--- config.mk ---
export PLATFORM = asap7
export DESIGN_NAME = reg_write_arbiter_flat
export DESIGN_NICKNAME = d
export VERILOG_FILES = /design/src/rtl/reg_write_arbiter_pkg.sv /design/src/rtl/reg_write_arbiter_if.sv /design/src/rtl/reg_write_arbiter_rr_pick.sv /design/src/rtl/reg_write_arbiter.sv /design/src/flat_wrapper.sv
export SDC_FILE = /design/constraint.sdc
export NUM_CORES = 1
export LEC_CHECK = 0
export BUFFER_PORTS_ARGS = -buffer_cell BUFx4_ASAP7_75t_R
export CORE_MARGIN = 1.5
export CORE_UTILIZATION = 51
export CORNER = WC
export DETAILED_ROUTE_END_ITERATION = 10
export HOLD_SLACK_MARGIN = 10.0
export MAX_ROUTING_LAYER = M5
export PLACE_DENSITY = 0.81
export RECOVER_POWER = 25
export SLEW_MARGIN = 25
export SYNTH_ARGS = -nofsm -noshare
export SYNTH_HDL_FRONTEND = slang
export SYNTH_SLANG_ARGS = --single-unit
--- constraint.sdc ---
# times in ps, capacitances in fF
create_clock -name CLK -period 509 [get_ports CLK]
set_clock_uncertainty 20 [all_clocks]
set_input_delay 25.45 -clock CLK [delete_from_list [all_inputs] [get_ports CLK]]
set_output_delay 25.45 -clock CLK [all_outputs]
set_load 3 [all_outputs]
--- src/rtl/reg_write_arbiter_pkg.sv ---
// rtl/reg_write_arbiter_pkg.sv - shared types and defaults for the register write arbiter
package reg_arb_pkg;

    typedef enum logic [1:0] {
        IDLE = 2'd0,
        LOAD = 2'd1,
        DONE = 2'd2
    } arb_state_t;

    localparam int N_REQ_DEF = 4;
    localparam int DW_DEF    = 8;

    // Grant index width; never narrower than one bit.
    function automatic int arb_iw(input int n);
        return (n > 1) ? $clog2(n) : 1;
    endfunction

endpackage

--- src/rtl/reg_write_arbiter_if.sv ---
// rtl/reg_write_arbiter_if.sv - requester/register bundle between requesters and the write arbiter
interface reg_write_arbiter_if
    import reg_arb_pkg::*;
#(
    parameter int N_REQ = N_REQ_DEF,
    parameter int DW    = DW_DEF
);
    localparam int IW = arb_iw(N_REQ);

    logic [N_REQ-1:0]    REQ;
    logic [N_REQ*DW-1:0] REQ_D;
    logic [N_REQ-1:0]    ACK;
    logic                REG_LOAD;
    logic [DW-1:0]       REG_D;
    logic [IW-1:0]       GNT_IDX;
    logic                BUSY;

    modport master (
        output REQ, REQ_D,
        input  ACK, REG_LOAD, REG_D, GNT_IDX, BUSY
    );

    modport slave (
        input  REQ, REQ_D,
        output ACK, REG_LOAD, REG_D, GNT_IDX, BUSY
    );

endinterface

--- src/rtl/reg_write_arbiter_rr_pick.sv ---
// rtl/reg_write_arbiter_rr_pick.sv - combinational rotating-priority picker starting at ptr
module rr_pick #(
    parameter int N_REQ = 4,
    parameter int IW    = 2
) (
    input  logic [N_REQ-1:0] req,
    input  logic [IW-1:0]    ptr,
    output logic             valid,
    output logic [IW-1:0]    winner
);

    int idx;

    // Scan from the farthest offset down so the nearest requester to ptr wins.
    always_comb begin
        valid  = |req;
        winner = '0;
        idx    = 0;
        for (int k = N_REQ - 1; k >= 0; k--) begin
            idx = int'(ptr) + k;
            if (idx >= N_REQ) begin
                idx = idx - N_REQ;
            end
            if (req[idx]) begin
                winner = IW'(idx);
            end
        end
    end

endmodule

--- src/rtl/reg_write_arbiter.sv ---
// rtl/reg_write_arbiter.sv - round-robin arbiter owning the write path of one shared register
module reg_write_arbiter
    import reg_arb_pkg::*;
#(
    parameter int N_REQ = N_REQ_DEF,
    parameter int DW    = DW_DEF
) (
    input  logic               CLK,
    input  logic               CLR_N,
    reg_write_arbiter_if.slave bus
);

    localparam int IW = arb_iw(N_REQ);

    localparam logic [1:0] ST_IDLE = IDLE;
    localparam logic [1:0] ST_LOAD = LOAD;
    localparam logic [1:0] ST_DONE = DONE;

    logic [1:0]       state;
    logic [IW-1:0]    ptr;
    logic [IW-1:0]    gnt_q;
    logic [DW-1:0]    data_q;
    logic [N_REQ-1:0] ack_q;
    logic             load_q;
    logic             busy_q;

    logic             pick_valid;
    logic [IW-1:0]    pick_idx;
    logic [DW-1:0]    win_data;

    rr_pick #(
        .N_REQ (N_REQ),
        .IW    (IW)
    ) u_pick (
        .req    (bus.REQ),
        .ptr    (ptr),
        .valid  (pick_valid),
        .winner (pick_idx)
    );

    assign win_data = bus.REQ_D[pick_idx*DW +: DW];

    // data_q doubles as the REG_D register: it holds the winner's data only during LOAD.
    always_ff @(posedge CLK) begin
        if (!CLR_N) begin
            state  <= ST_IDLE;
            ptr    <= '0;
            gnt_q  <= '0;
            data_q <= '0;
            ack_q  <= '0;
            load_q <= 1'b0;
            busy_q <= 1'b0;
        end else begin
            case (state)
                ST_IDLE: begin
                    if (pick_valid) begin
                        state  <= ST_LOAD;
                        gnt_q  <= pick_idx;
                        data_q <= win_data;
                        load_q <= 1'b1;
                        busy_q <= 1'b1;
                    end
                end
                ST_LOAD: begin
                    state  <= ST_DONE;
                    data_q <= '0;
                    load_q <= 1'b0;
                    ack_q  <= {{(N_REQ-1){1'b0}}, 1'b1} << gnt_q;
                end
                ST_DONE: begin
                    state  <= ST_IDLE;
                    ack_q  <= '0;
                    busy_q <= 1'b0;
                    ptr    <= (gnt_q == IW'(N_REQ - 1)) ? '0 : gnt_q + 1'b1;
                end
                default: begin
                    state  <= ST_IDLE;
                    data_q <= '0;
                    ack_q  <= '0;
                    load_q <= 1'b0;
                    busy_q <= 1'b0;
                end
            endcase
        end
    end

    assign bus.ACK      = ack_q;
    assign bus.REG_LOAD = load_q;
    assign bus.REG_D    = data_q;
    assign bus.GNT_IDX  = gnt_q;
    assign bus.BUSY     = busy_q;

endmodule

--- src/flat_wrapper.sv ---
// flat-port wrapper written by rule: the top's interface ports become plain ports
module reg_write_arbiter_flat import reg_arb_pkg::*;
#(
    parameter int N_REQ = N_REQ_DEF,
    parameter int DW    = DW_DEF
)
  (CLK, CLR_N, bus_REQ, bus_REQ_D, bus_ACK, bus_REG_LOAD, bus_REG_D, bus_GNT_IDX, bus_BUSY);
  reg_write_arbiter_if #(.N_REQ(N_REQ), .DW(DW)) bus_i ();
  input  logic CLK;
  input  logic CLR_N;
  input wire logic [$bits(bus_i.REQ)-1:0] bus_REQ;
  input wire logic [$bits(bus_i.REQ_D)-1:0] bus_REQ_D;
  output wire logic [$bits(bus_i.ACK)-1:0] bus_ACK;
  output wire logic [$bits(bus_i.REG_LOAD)-1:0] bus_REG_LOAD;
  output wire logic [$bits(bus_i.REG_D)-1:0] bus_REG_D;
  output wire logic [$bits(bus_i.GNT_IDX)-1:0] bus_GNT_IDX;
  output wire logic [$bits(bus_i.BUSY)-1:0] bus_BUSY;
  assign bus_i.REQ = bus_REQ;
  assign bus_i.REQ_D = bus_REQ_D;
  assign bus_ACK = bus_i.ACK;
  assign bus_REG_LOAD = bus_i.REG_LOAD;
  assign bus_REG_D = bus_i.REG_D;
  assign bus_GNT_IDX = bus_i.GNT_IDX;
  assign bus_BUSY = bus_i.BUSY;
  reg_write_arbiter #(.N_REQ(N_REQ), .DW(DW)) u_core (.CLK(CLK), .CLR_N(CLR_N), .bus(bus_i));
endmodule
---- Word level (Yosys, flattened, before mapping) ----
Index checks and enable logic that the tools add are counted.
storage, ports and cells
  logic and storage cells ................. 65
  register bits ........................... 20
  output and inout port bits .............. 16
  input port bits ......................... 38
operators by class
  add/sub/neg operators ................... 8
  equality and inequality tests ........... 4
  bitwise logic cells ..................... 2
  reductions and logical operators ........ 5
  order comparisons ....................... 8
  mux-type cells .......................... 29
  shift operators ......................... 2
operator list
  cell                                                                                  count
  32-bit by 4-bit < comparator with 1-bit output (second input constant)                4
  32-bit 2-to-1 mux                                                                     4
  32-bit by 6-bit variable part select with 8-bit output                                1
  8-bit one-hot mux with 2 select lines                                                 1
  2-bit 2-to-1 mux                                                                      6
  3-bit by 3-bit subtractor with 4-bit output (second input constant)                   3
  3-bit greater-or-equal comparator (second input constant)                             3
  1-bit 2-to-1 mux                                                                      9
  1-bit binary-select mux with 2-bit select                                             4
  8-bit 2-to-1 mux                                                                      1
  4-bit one-hot mux with 2 select lines                                                 1
  2-bit by 2-bit adder with 3-bit output (second input constant)                        2
  2-bit AND reduction                                                                   3
  2-bit equality test (second input constant)                                           2
  1-bit one-hot mux with 2 select lines                                                 2
  2-bit one-hot mux with 2 select lines                                                 1
  4-bit OR reduction                                                                    1
  1-bit by 2-bit << shifter with 4-bit output (first input constant)                    1
  2-bit by 3-bit subtractor with 4-bit output (second input constant)                   1
  2-bit by 1-bit adder with 3-bit output (second input constant)                        1
  2-bit by 3-bit greater-or-equal comparator with 1-bit output (second input constant)  1
  2-bit by 1-bit adder with 2-bit output (second input constant)                        1
  2-bit by 1-bit equality test with 1-bit output (second input constant)                1
  2-bit zero test                                                                       1
  2 further kinds                                                                       3

---- Longest topological paths before layout ----
Gate-level depths: netlist of run 1.
  word-level depth ........................ 13
  mapped depth ............................ 8
  mapped depth without buffers ............ 5

---- Cells and area by module ----
From an unflattened synthesis of run 1, not the netlist that was laid out.
second synthesis, totals
  cells, all modules ...................... 146
  area, all modules ....................... 19.552 µm²
by module, submodules not included
  module             area each (µm²)  seq. area each (µm²)  cells each  instances
  reg_write_arbiter  18.123           5.832                 131         1
  rr_pick            1.429            0.000                 15          1

---- Least setup slack after synthesis of run 1 ----
OpenSTA, ideal clock, no wires.
  path type ............................... flip-flop to flip-flop
  start point ............................. reg u_core.ptr[0]
  end point ............................... reg u_core.data_q[0], in the netlist u_core.bus.REG_D[0]
  arrival ................................. 373.9 ps
  clock period less this slack ............ 402.1 ps
  slack ................................... 106.9 ps
  path buffers ............................ 2
  cell stages (with the launch flop) ...... 8
  required time ........................... 480.8 ps
  setup time .............................. 8.2 ps
  cells stage by stage .................... DFFHQNx1 -> NAND2x1 -> OA211x2 -> BUFx6f -> OA211x2 -> OR3x1 -> AO32x1 -> BUFx3
on the way
  longest elaborated chain between the ends .. 13
  elaborated cells between the ends (all ways) .. 34
  those cells by class .................... 7 x add/sub; 4 x order compare; 1 x shift; 22 x mux
RTL lines
  element                                                                                                  line                                                              text
  from (decl)                                                                                              reg_write_arbiter.sv:20                                           logic [IW-1:0] ptr;
  from (signal assigned)                                                                                   reg_write_arbiter.sv:74                                           ptr <= (gnt_q == IW'(N_REQ - 1)) ? '0 : gnt_q + 1'b1;
  2-bit by 2-bit adder with 3-bit output                                                                   reg_write_arbiter_rr_pick.sv:20                                   idx = int'(ptr) + k;
  3-bit by 3-bit subtractor with 4-bit output / 3-bit greater-or-equal comparator (equally long branches)  reg_write_arbiter_rr_pick.sv:22, reg_write_arbiter_rr_pick.sv:21
  32-bit 2-to-1 mux                                                                                        reg_write_arbiter_rr_pick.sv:21                                   if (idx >= N_REQ) begin
  1-bit binary-select mux with 2-bit select                                                                reg_write_arbiter_rr_pick.sv:24                                   if (req[idx]) begin
  1-bit 2-to-1 mux (not written as such) (2 in a row)                                                      reg_write_arbiter_rr_pick.sv:24
  2-bit 2-to-1 mux (3 in a row)                                                                            reg_write_arbiter_rr_pick.sv:24
  2-bit 2-to-1 mux *                                                                                       reg_write_arbiter_rr_pick.sv:24
  32-bit by 6-bit variable part select with 8-bit output *                                                 reg_write_arbiter.sv:41                                           assign win_data = bus.REQ_D[pick_idx*DW +: DW];
  8-bit 2-to-1 mux *                                                                                       reg_write_arbiter.sv:56                                           if (pick_valid) begin
  8-bit one-hot mux with 2 select lines *                                                                  reg_write_arbiter.sv:54                                           case (state)
  to (signal assigned)                                                                                     reg_write_arbiter.sv:59                                           data_q <= win_data;
  to (decl)                                                                                                reg_write_arbiter.sv:22                                           logic [DW-1:0] data_q;
Mark *: on every way between the ends. The rest lies on a longest branch, timed or not. The select of a mux whose other input is x is not followed.
A chain may end at the register's enable or synchronous reset.

---- Final worst setup path of run 1 ----
  start point ............................. reg u_core.ptr[0]
  end point ............................... reg u_core.data_q[7], in the netlist u_core.bus.REG_D[7]
Same word-level chain as after synthesis.

==> results of run 1 <==
## metal layers
layer	vias to the layer above	part of all wire, %
M4	38	10
M7	-	0
M1	678	-
M3	146	46
M5	0	9.1
M2	870	35
M6	0	0
## cell usage after synthesis (all sizes together)
master and instances:
AO22 1, AO32 6, AO221 8, AND3 4, DFFHQN 20, OAI21 3
OA31 1, INV 25, NOR2 4, AOI221 1, OA21 6, NAND3 1
OR2 2, AND2 10, NAND2 7, XOR2 1, AO222 1, AO211 1
AO21 8, OA211 23, OR3 11, AND4 2, AOI21 1, BUF 16
## worst min-delay path, cell delays in order
cell     delay, ps
BUFx4           34
AO21x1          31
AO222x2         41
## state kept, by name, indices dropped and copies added (netlist names)
| register | flops |
|---|---|
| u_core.bus.GNT_IDX | 2 |
| u_core.bus.BUSY | 1 |
| u_core.bus.REG_LOAD | 1 |
| u_core.bus.REG_D | 8 |
| u_core.ptr | 2 |
| u_core.state | 2 |
| u_core.bus.ACK | 4 |
## final cells by class
| type | instances | area share, % |
|---|---|---|
| clock buffer | 3 | 0.844 |
| sequential | 20 | 22.5 |
| multi-input combinational | 102 | 43.2 |
| clock inverter | 1 | 0.281 |
| timing repair buffer | 58 | 22.3 |
| inverter | 25 | 5.91 |
| tap | 44 | 4.95 |
## power by group through the flow
stage	clock network, mW	registers, mW	logic [mW]
detailed placement	0	0.0484	0.0413
global route	0.0185	0.0472	0.0434
CTS	0.0175	0.0469	0.0418
floorplan	0	0.0473	0.0315
finish	0.0174	0.0469	0.0417
global placement	0	0.0483	0.0407
## worst paths after layout
path	startpoint	to	slack (ps)	cells past startpoint
setup / recovery	u_core.ptr[0]$_SDFFE_PN0P_	u_core.bus.REG_D[7]$_SDFFE_PN0P_	98	4
hold / removal	bus_REQ_D[3]	u_core.bus.REG_D[3]$_SDFFE_PN0P_	12	3
setup reg to reg	u_core.ptr[0]$_SDFFE_PN0P_	u_core.bus.REG_D[7]$_SDFFE_PN0P_	98	4
hold reg to reg	u_core.bus.BUSY$_SDFFE_PN0P_	u_core.bus.BUSY$_SDFFE_PN0P_	56	1
## repair_timing
action                                 in CTS  in global routing
resized for setup                           0                  0
endpoints found under the hold margin      10                  1
hold buffers                                4                  1
## stage by stage
| stage | util [%] | instance area [um2] | setup slack [ps] | total power, mW |
|---|---|---|---|---|
| 2_1_floorplan | - | 20.0 | 107 | 0.0788 |
| 3_3_place_gp | 68.5 | 25.3 | 111 | 0.0890 |
| 3_5_place_dp | 68.5 | 25.3 | 108 | 0.0897 |
| 4_1_cts | 70.0 | 25.8 | 99.2 | 0.106 |
| 5_1_grt | 70.2 | 25.9 | 87.0 | 0.109 |
| 6_report | 70.2 | 25.9 | 97.7 | 0.106 |
## kinds of logic after synthesis
logic type	synth area share [%]
compound gates	36.4
xor+xnor	0.801
buf+inv	15.0
flops	29.1
simple gates	18.7
==> results.toml, run 1 <==
[timing]
period_needed_ps = 411
finalCritPeriodShare_pct = 80.8
rsz0062_at_grt = "false"
fmax_mhz = 2430
hold_violations = 0
timing.setup.tns_ps = 0
maxSlewViolCount = 0
setup_viol = 0
hold_slack_ps = 12.2
worst_pin_slew_ps = 158
slew_headroom_pct = 50.7

[clock_network]
clkTransAtPathRegs_ps = 58
clk_path_buf_depth = 2
root_buffer = "BUFx2"
h-tree-depth = 1
cts_tree = "done"
clk_latency_ps = 70
cts_setup_buffers = 0
numCtsBuffers = 3
cts_sinks = 20

[final_layout]
regArea_um2 = 5.83
stdcell_count = 253
nFillCells = 226
area_growth_pct = 29.3
fin_nets = 248
antennaDiodeCount = 0
multi_input_area_um2 = 11.2
drive_gt1_share_pct = 56.0
layout_common_cells = "53 x BUFx4, 23 x OA211x2, 20 x DFFHQNx1"
final_common_cell = "BUFx4"

[detailed_routing]
drt_iter0_drc = 71
first_pass_iters = 4
wl_per_cell_um = 1.90
wirelength_um = 481
drtAntennaViolNets = 0
viasPerCell = 6.85
wl_m4_um = 48
wl_m3_um = 219
drc_errors = 0
num_vias = 1732
wl_m2_um = 169

[critical_path]
required_ps = 560
crit_fanout = 10
end_kind = "flip-flop"
worstSetupStartpointType = "flip-flop"
cp_top_family = "compound AO/OA/AOI/OAI gates"
slowest_delay_ps = 120
critPathKind = "reg2reg"
crit_buf_inv = 0
arrival_ps = 463
crit_chain = "AOI221x1 -> OA211x2 -> OR3x1 -> AO32x1"
crit_slowest_cell = "DFFHQNx1"

[pwr]
power.density_nw_per_um2 = 4090
internal-power_mw = 0.0715
switching_share_pct = 32.3
p_leak_nw = 343
p_switching_mw = 0.0343
pwr-share-clk_pct = 16.4
p_comb_share_pct = 39.3
seqPwrFrac_pct = 44.2
ir_drop_mv = 1.42

[yosys]
ys_warn_count = 1
synthCells = 163
synth_cell_types = 28
netlist_area_um2 = 20.0
synth_fp_nets = 201
synth_top_cell_area_share_pct = 29.1
ys_ff_latch = 20
seq_area_frac_synth_pct = 29.1
yosys.area.top_type = "DFFHQNx1"
synth.avg_cell_area_um2 = 0.123
synthTopCellsByArea = "DFFHQNx1 29%, OA211x2 13%, AO221x1 5.8%"

[global_route]
busiest_layer = "M2"
grt_pass1_wl_um = 734
use_m4_pct = 2.20
grtUsagem3_pct = 12.3
grt_use_total_pct = 8.70
grt_max_degree = 18
grtUsagem2_pct = 14.2
grt.overflow.total = 0
grt_pass1_vias = 1546

[floorplanning]
die_w_um = 9.27
fp.coreArea_um2 = 36.9
io_pins = 54
fp-row-count = 22
die_height_um = 9.27
initial_core_util_pct = 54.3
dieArea_um2 = 85.9

[placement]
hpwl_um = 403
dp_cells = 244
gp_congestion = 0.578
io_buffers = 53

[run]
maxCapViolCount = 0

[run_status]
status = "completed"

[hold_path]
hold_class = "in2reg"
No activity file was read; power rests on OpenSTA's default activity.
==> run 2: changes to the inputs <==
Clock period 509 ps to 425 ps, I/O delays scaled along.
==> run 2 against run 1 <==
Clock power is 18% higher. Non-clock buffer count is 5 higher. Count of clock-buffer cells in the layout stayed put. Setup slack worse by 86 ps. Register-to-register slack worse by 86 ps. Critical path depth is 1 higher. Die area stayed put. Core utilization is 1.1 points higher. Worst hold slack worse by 0.91 ps. Critical endpoint is now u_core.bus.REG_D[3]$_SDFFE_PN0P_. Maximum frequency is 0.45% lower. Cell count is 2.0% higher. Largest cell class unchanged. Sequential power is 18% higher.
==> results.toml, run 2 (synthesis results as in run 1) <==
[timing]
hold_violations = 0
slew_headroom_pct = 55.2
worst_pin_slew_ps = 143
rsz0062_at_grt = "false"
setup_viol = 0
finalCritPeriodShare_pct = 97.2
maxSlewViolCount = 0
period_needed_ps = 413
fmax_mhz = 2420
timing.setup.tns_ps = 0

[clock_network]
clk_latency_ps = 71
cts_tree = "done"
cts_setup_buffers = 0
clk_path_buf_depth = 2
root_buffer = "BUFx2"
cts_sinks = 20
h-tree-depth = 1
clkTransAtPathRegs_ps = 57
numCtsBuffers = 3

[final_layout]
layout_common_cells = "53 x BUFx4, 23 x OA211x2, 20 x DFFHQNx1"
multi_input_area_um2 = 11.2
fin_util_pct = 71.3
area_growth_pct = 31.4
largest_reg_flops = 8
antennaDiodeCount = 0
final_common_cell = "BUFx4"
fin_nets = 253
regArea_um2 = 5.83
nFillCells = 208
drive_gt1_share_pct = 57.0

[detailed_routing]
drc_errors = 0
drt_iter0_drc = 91
wl_m4_um = 40
wl_m3_um = 210
viasPerCell = 6.74
wl_per_cell_um = 1.83
wl_m2_um = 176
num_vias = 1740
first_pass_iters = 4
wirelength_um = 473
drtAntennaViolNets = 0

[floorplanning]
fp-row-count = 22
fp.coreArea_um2 = 36.9
initial_core_util_pct = 54.3
io_pins = 54
dieArea_um2 = 85.9
die_height_um = 9.27
die_w_um = 9.27

[global_route]
grt.overflow.total = 0
use_m4_pct = 2.11
grtUsagem3_pct = 12.0
grt_pass1_wl_um = 748
grtUsagem2_pct = 14.9
grt_max_degree = 16
grt_pass1_vias = 1568
busiest_layer = "M2"
grt_use_total_pct = 8.75

[critical_path]
arrival_ps = 462
end_kind = "flip-flop"
required_ps = 474
crit_fanout = 8
worstSetupStartpointType = "flip-flop"
critPathKind = "reg2reg"

[hold_path]
hold_class = "in2reg"

[pwr]
p_leak_nw = 348
power.density_nw_per_um2 = 4840
ir_drop_mv = 1.63

[run]
maxCapViolCount = 0

[placement]
io_buffers = 53
hpwl_um = 386
gp_congestion = 0.566

[run_status]
status = "completed"
==> run 2: changes by cell type in the layout (fill, tap and decap cells not counted) <==
cell     delta
BUFx2       +5
NAND2x2     +1
AND4x1      +1
NAND2x1     -1
AND4x2      -1
==> run 2: worst paths after layout <==
check                                   start                                to  slack [ps]  cells past startpoint
min reg2reg  u_core.bus.REG_LOAD$_SDFFE_PN0P_  u_core.bus.REG_LOAD$_SDFFE_PN0P_          57                      1
max                u_core.ptr[1]$_SDFFE_PN0P_  u_core.bus.REG_D[3]$_SDFFE_PN0P_          12                      5
max reg2reg        u_core.ptr[1]$_SDFFE_PN0P_  u_core.bus.REG_D[3]$_SDFFE_PN0P_          12                      5
min                             bus_REQ_D[20]  u_core.bus.REG_D[4]$_SDFFE_PN0P_          11                      3
==> run 2: critical path, stage by stage, from the launching register on <==
cell,delay (ps)
DFFHQNx1,123
AND3x1,39
AO221x1,54
OR3x2,72
AND2x2,40
AO222x2,62
==> run 2: metrics by stage <==
| stage | setup WS (ps) | hold slack (ps) | power, mW | std cells | cell area, um2 |
|---|---|---|---|---|---|
| floorplan | 22.9 | 5.16 | 0.0943 | 163 | 20.0 |
| global placement | 27.1 | 53.8 | 0.107 | 246 | 25.4 |
| detailed placement | 20.4 | 54.3 | 0.108 | 246 | 25.4 |
| CTS | 8.96 | 10.3 | 0.127 | 257 | 26.2 |
| global route | 2.74 | 10.2 | 0.131 | 258 | 26.3 |
| finish | 11.8 | 11.3 | 0.127 | 258 | 26.3 |
==> run 2: where the power goes <==
part,leakage (nW),internal (mW),switching (mW),total [mW]
Sequential,54.9,0.0503,0.00507,0.0555
Combinational,289,0.0292,0.0218,0.0513
Clock,3.89,0.00653,0.0140,0.0205
Total,348,0.0861,0.0408,0.127
==> run 2: repair_timing <==
item,in CTS,in global routing
setup endpoints to repair,0,6
hold endpoints to repair,15,1
gates resized for setup,0,1
hold buffers,7,1
==> run 2: cell type report <==
class	count	area share, %
multi-input combinational	102	42.7
timing repair buffer	63	23.3
sequential	20	22.2
inverter	25	5.82
tap	44	4.88
clock buffer	3	0.831
clock inverter	1	0.277
==> run 2: layer usage <==
metal	share of wire (%)	up-vias
M1	-	688
M2	37	893
M3	44	113
M4	8.5	46
M5	9.7	0
M6	0	0
M7	0	-
==> run 3: changes to the inputs <==
Settings changed: CELL_PAD_IN_SITES_DETAIL_PLACEMENT from default to 0, CELL_PAD_IN_SITES_GLOBAL_PLACEMENT from default to 1, CORE_UTILIZATION 51 to 38, PLACE_DENSITY 0.81 to default, PLACE_DENSITY_LB_ADDON from default to 0.1.
Clock period 425 ps to 390 ps, I/O delays scaled along.
==> run 3 against run 2 <==
The flow now finishes with violations (negative setup slack). Wire length up 9.5%. Critical path depth stayed put. Register-to-register slack got worse by 22 ps. Cell area up 5.4%. First-iteration DRC count down 33%. Non-clock buffer count up 12. Highest routed layer unchanged.
==> results.toml, run 3 (synthesis results as in run 1) <==
[run_status]
status = "finished with violations"
violations = "negative setup slack"

[critical_path]
slowest_delay_ps = 119
end_kind = "flip-flop"
worstSetupStartpointType = "flip-flop"
arrival_ps = 451
crit_buf_inv = 0
cp_top_family = "simple AND/OR/NAND/NOR gates"
required_ps = 441
crit_fanout = 8
critPathKind = "reg2reg"
crit_chain = "AND3x1 -> AO221x1 -> OR3x2 -> AND2x2 -> AO222x2"
crit_slowest_cell = "DFFHQNx1"

[pwr]
switching_share_pct = 32.3
ir_drop_mv = 1.63
p_comb_share_pct = 41.8
pwr-share-clk_pct = 16.1
internal-power_mw = 0.0963
power.density_nw_per_um2 = 5150
p_leak_nw = 373
seqPwrFrac_pct = 42.1
p_switching_mw = 0.0462

[global_route]
grt_pass1_vias = 1705
grt_max_degree = 16
grt_pass1_wl_um = 823
grt_use_total_pct = 7.81
grt.overflow.total = 0

[timing]
worst_pin_slew_ps = 96.8
maxSlewViolCount = 0
slew_headroom_pct = 69.8
rsz0062_at_grt = "true"
finalCritPeriodShare_pct = 103
period_needed_ps = 400
hold_slack_ps = 13.7
setup_viol = 5
timing.setup.tns_ps = -42.8
worst_slack_ps = -10.2
fmax_mhz = 2500
hold_violations = 0

[floorplanning]
die_w_um = 10.3
io_pins = 54
initial_core_util_pct = 39.4
fp.coreArea_um2 = 50.8
die_height_um = 10.3
fp-row-count = 26
dieArea_um2 = 105

[detailed_routing]
first_pass_iters = 4
drtAntennaViolNets = 0
drc_errors = 0
num_vias = 1783
wl_per_cell_um = 1.86
drt_iter0_drc = 61
viasPerCell = 6.39
wirelength_um = 518

[placement]
io_buffers = 53
hpwl_um = 409
gp_congestion = 0.553

[final_layout]
final_common_cell = "BUFx4"
drive_gt1_share_pct = 60.8
fin_nets = 266
area_growth_pct = 38.4
largest_reg_flops = 8
nFillCells = 277
antennaDiodeCount = 0
layout_common_cells = "53 x BUFx4, 23 x OA211x2, 20 x BUFx2, 20 x DFFHQNx1, 18 x INVx1"

[clock_network]
h-tree-depth = 1
clkTransAtPathRegs_ps = 59
clk_latency_ps = 71
root_buffer = "BUFx2"
cts_sinks = 20
numCtsBuffers = 3
clk_path_buf_depth = 2
cts_tree = "done"

[run]
maxCapViolCount = 0

[hold_path]
hold_class = "in2reg"
-- run 3: cell count changes in the layout (fill, tap and decap cells not counted) --
cell	delta
OA21x2	+1
AO221x1	-1
BUFx2	+7
INVx2	+1
AO221x2	+1
AND4x1	-1
OR2x6	+1
INVx1	-1
AND4x2	+1
BUFx3	+5
OR2x2	-1
-- run 3: repair_timing --
item,in CTS,in global routing
setup endpoints to repair,8,8
resized for setup,2,5
pin swaps,1,3
endpoints found under the hold margin,20,0
setup buffers,2,1
hold buffers,11,0
gates cloned,1,1
-- run 3: power groups by stage --
stage          Clock [mW]  Sequential, mW  Combinational [mW]
2_1_floorplan           0          0.0617              0.0410
3_5_place_dp            0          0.0622              0.0559
4_1_cts            0.0238          0.0601              0.0587
3_3_place_gp            0          0.0621              0.0556
6_report           0.0230          0.0602              0.0597
5_1_grt            0.0247          0.0605              0.0624
-- run 3: path summary, 6_finish.rpt --
path / start / endpoint / slack [ps] / cells after the start
min: CLR_N / u_core.state[0]$_SDFFE_PN0P_ / 14 / 3
min reg2reg: u_core.bus.BUSY$_SDFFE_PN0P_ / u_core.bus.BUSY$_SDFFE_PN0P_ / 57 / 1
max reg2reg: u_core.ptr[1]$_SDFFE_PN0P_ / u_core.bus.REG_D[3]$_SDFFE_PN0P_ / -10 / 5
max: u_core.ptr[1]$_SDFFE_PN0P_ / u_core.bus.REG_D[3]$_SDFFE_PN0P_ / -10 / 5
-- run 3: worst min-delay path, cell delays in order --
cell and delay, ps:
BUFx2 23, BUFx4 42, AND4x2 45
-- run 3: per-layer routing --
metal | global-route usage [%] | wire length, um | up-vias
M1 | - | - | 716
M2 | 13.6 | 209 | 896
M3 | 10.7 | 218 | 138
M4 | 2.19 | 46 | 33
M5 | 3.12 | 43 | 0
M6 | - | 0 | 0
M7 | - | 0 | -
-- run 3: metrics by stage --
step	instances	worst slack [ps]	area [um2]	power (mW)	utilization, %
floorplan	163	-12.1	20.0	0.103	-
global placement	259	-5.37	26.0	0.118	51.2
detailed placement	259	-7.39	26.0	0.118	51.2
CTS	277	-3.88	27.4	0.143	53.9
global route	279	-16.9	27.7	0.148	54.6
finish	279	-10.2	27.7	0.143	54.6
-- run 3: area by class of cell --
type,count,area [um2],area share [%]
multi-input combinational,103,11.5,41.3
sequential,20,5.83,21.0
tap,52,1.52,5.47
inverter,25,1.55,5.57
clock buffer,3,0.219,0.789
clock inverter,1,0.0729,0.263
timing repair buffer,75,7.09,25.6
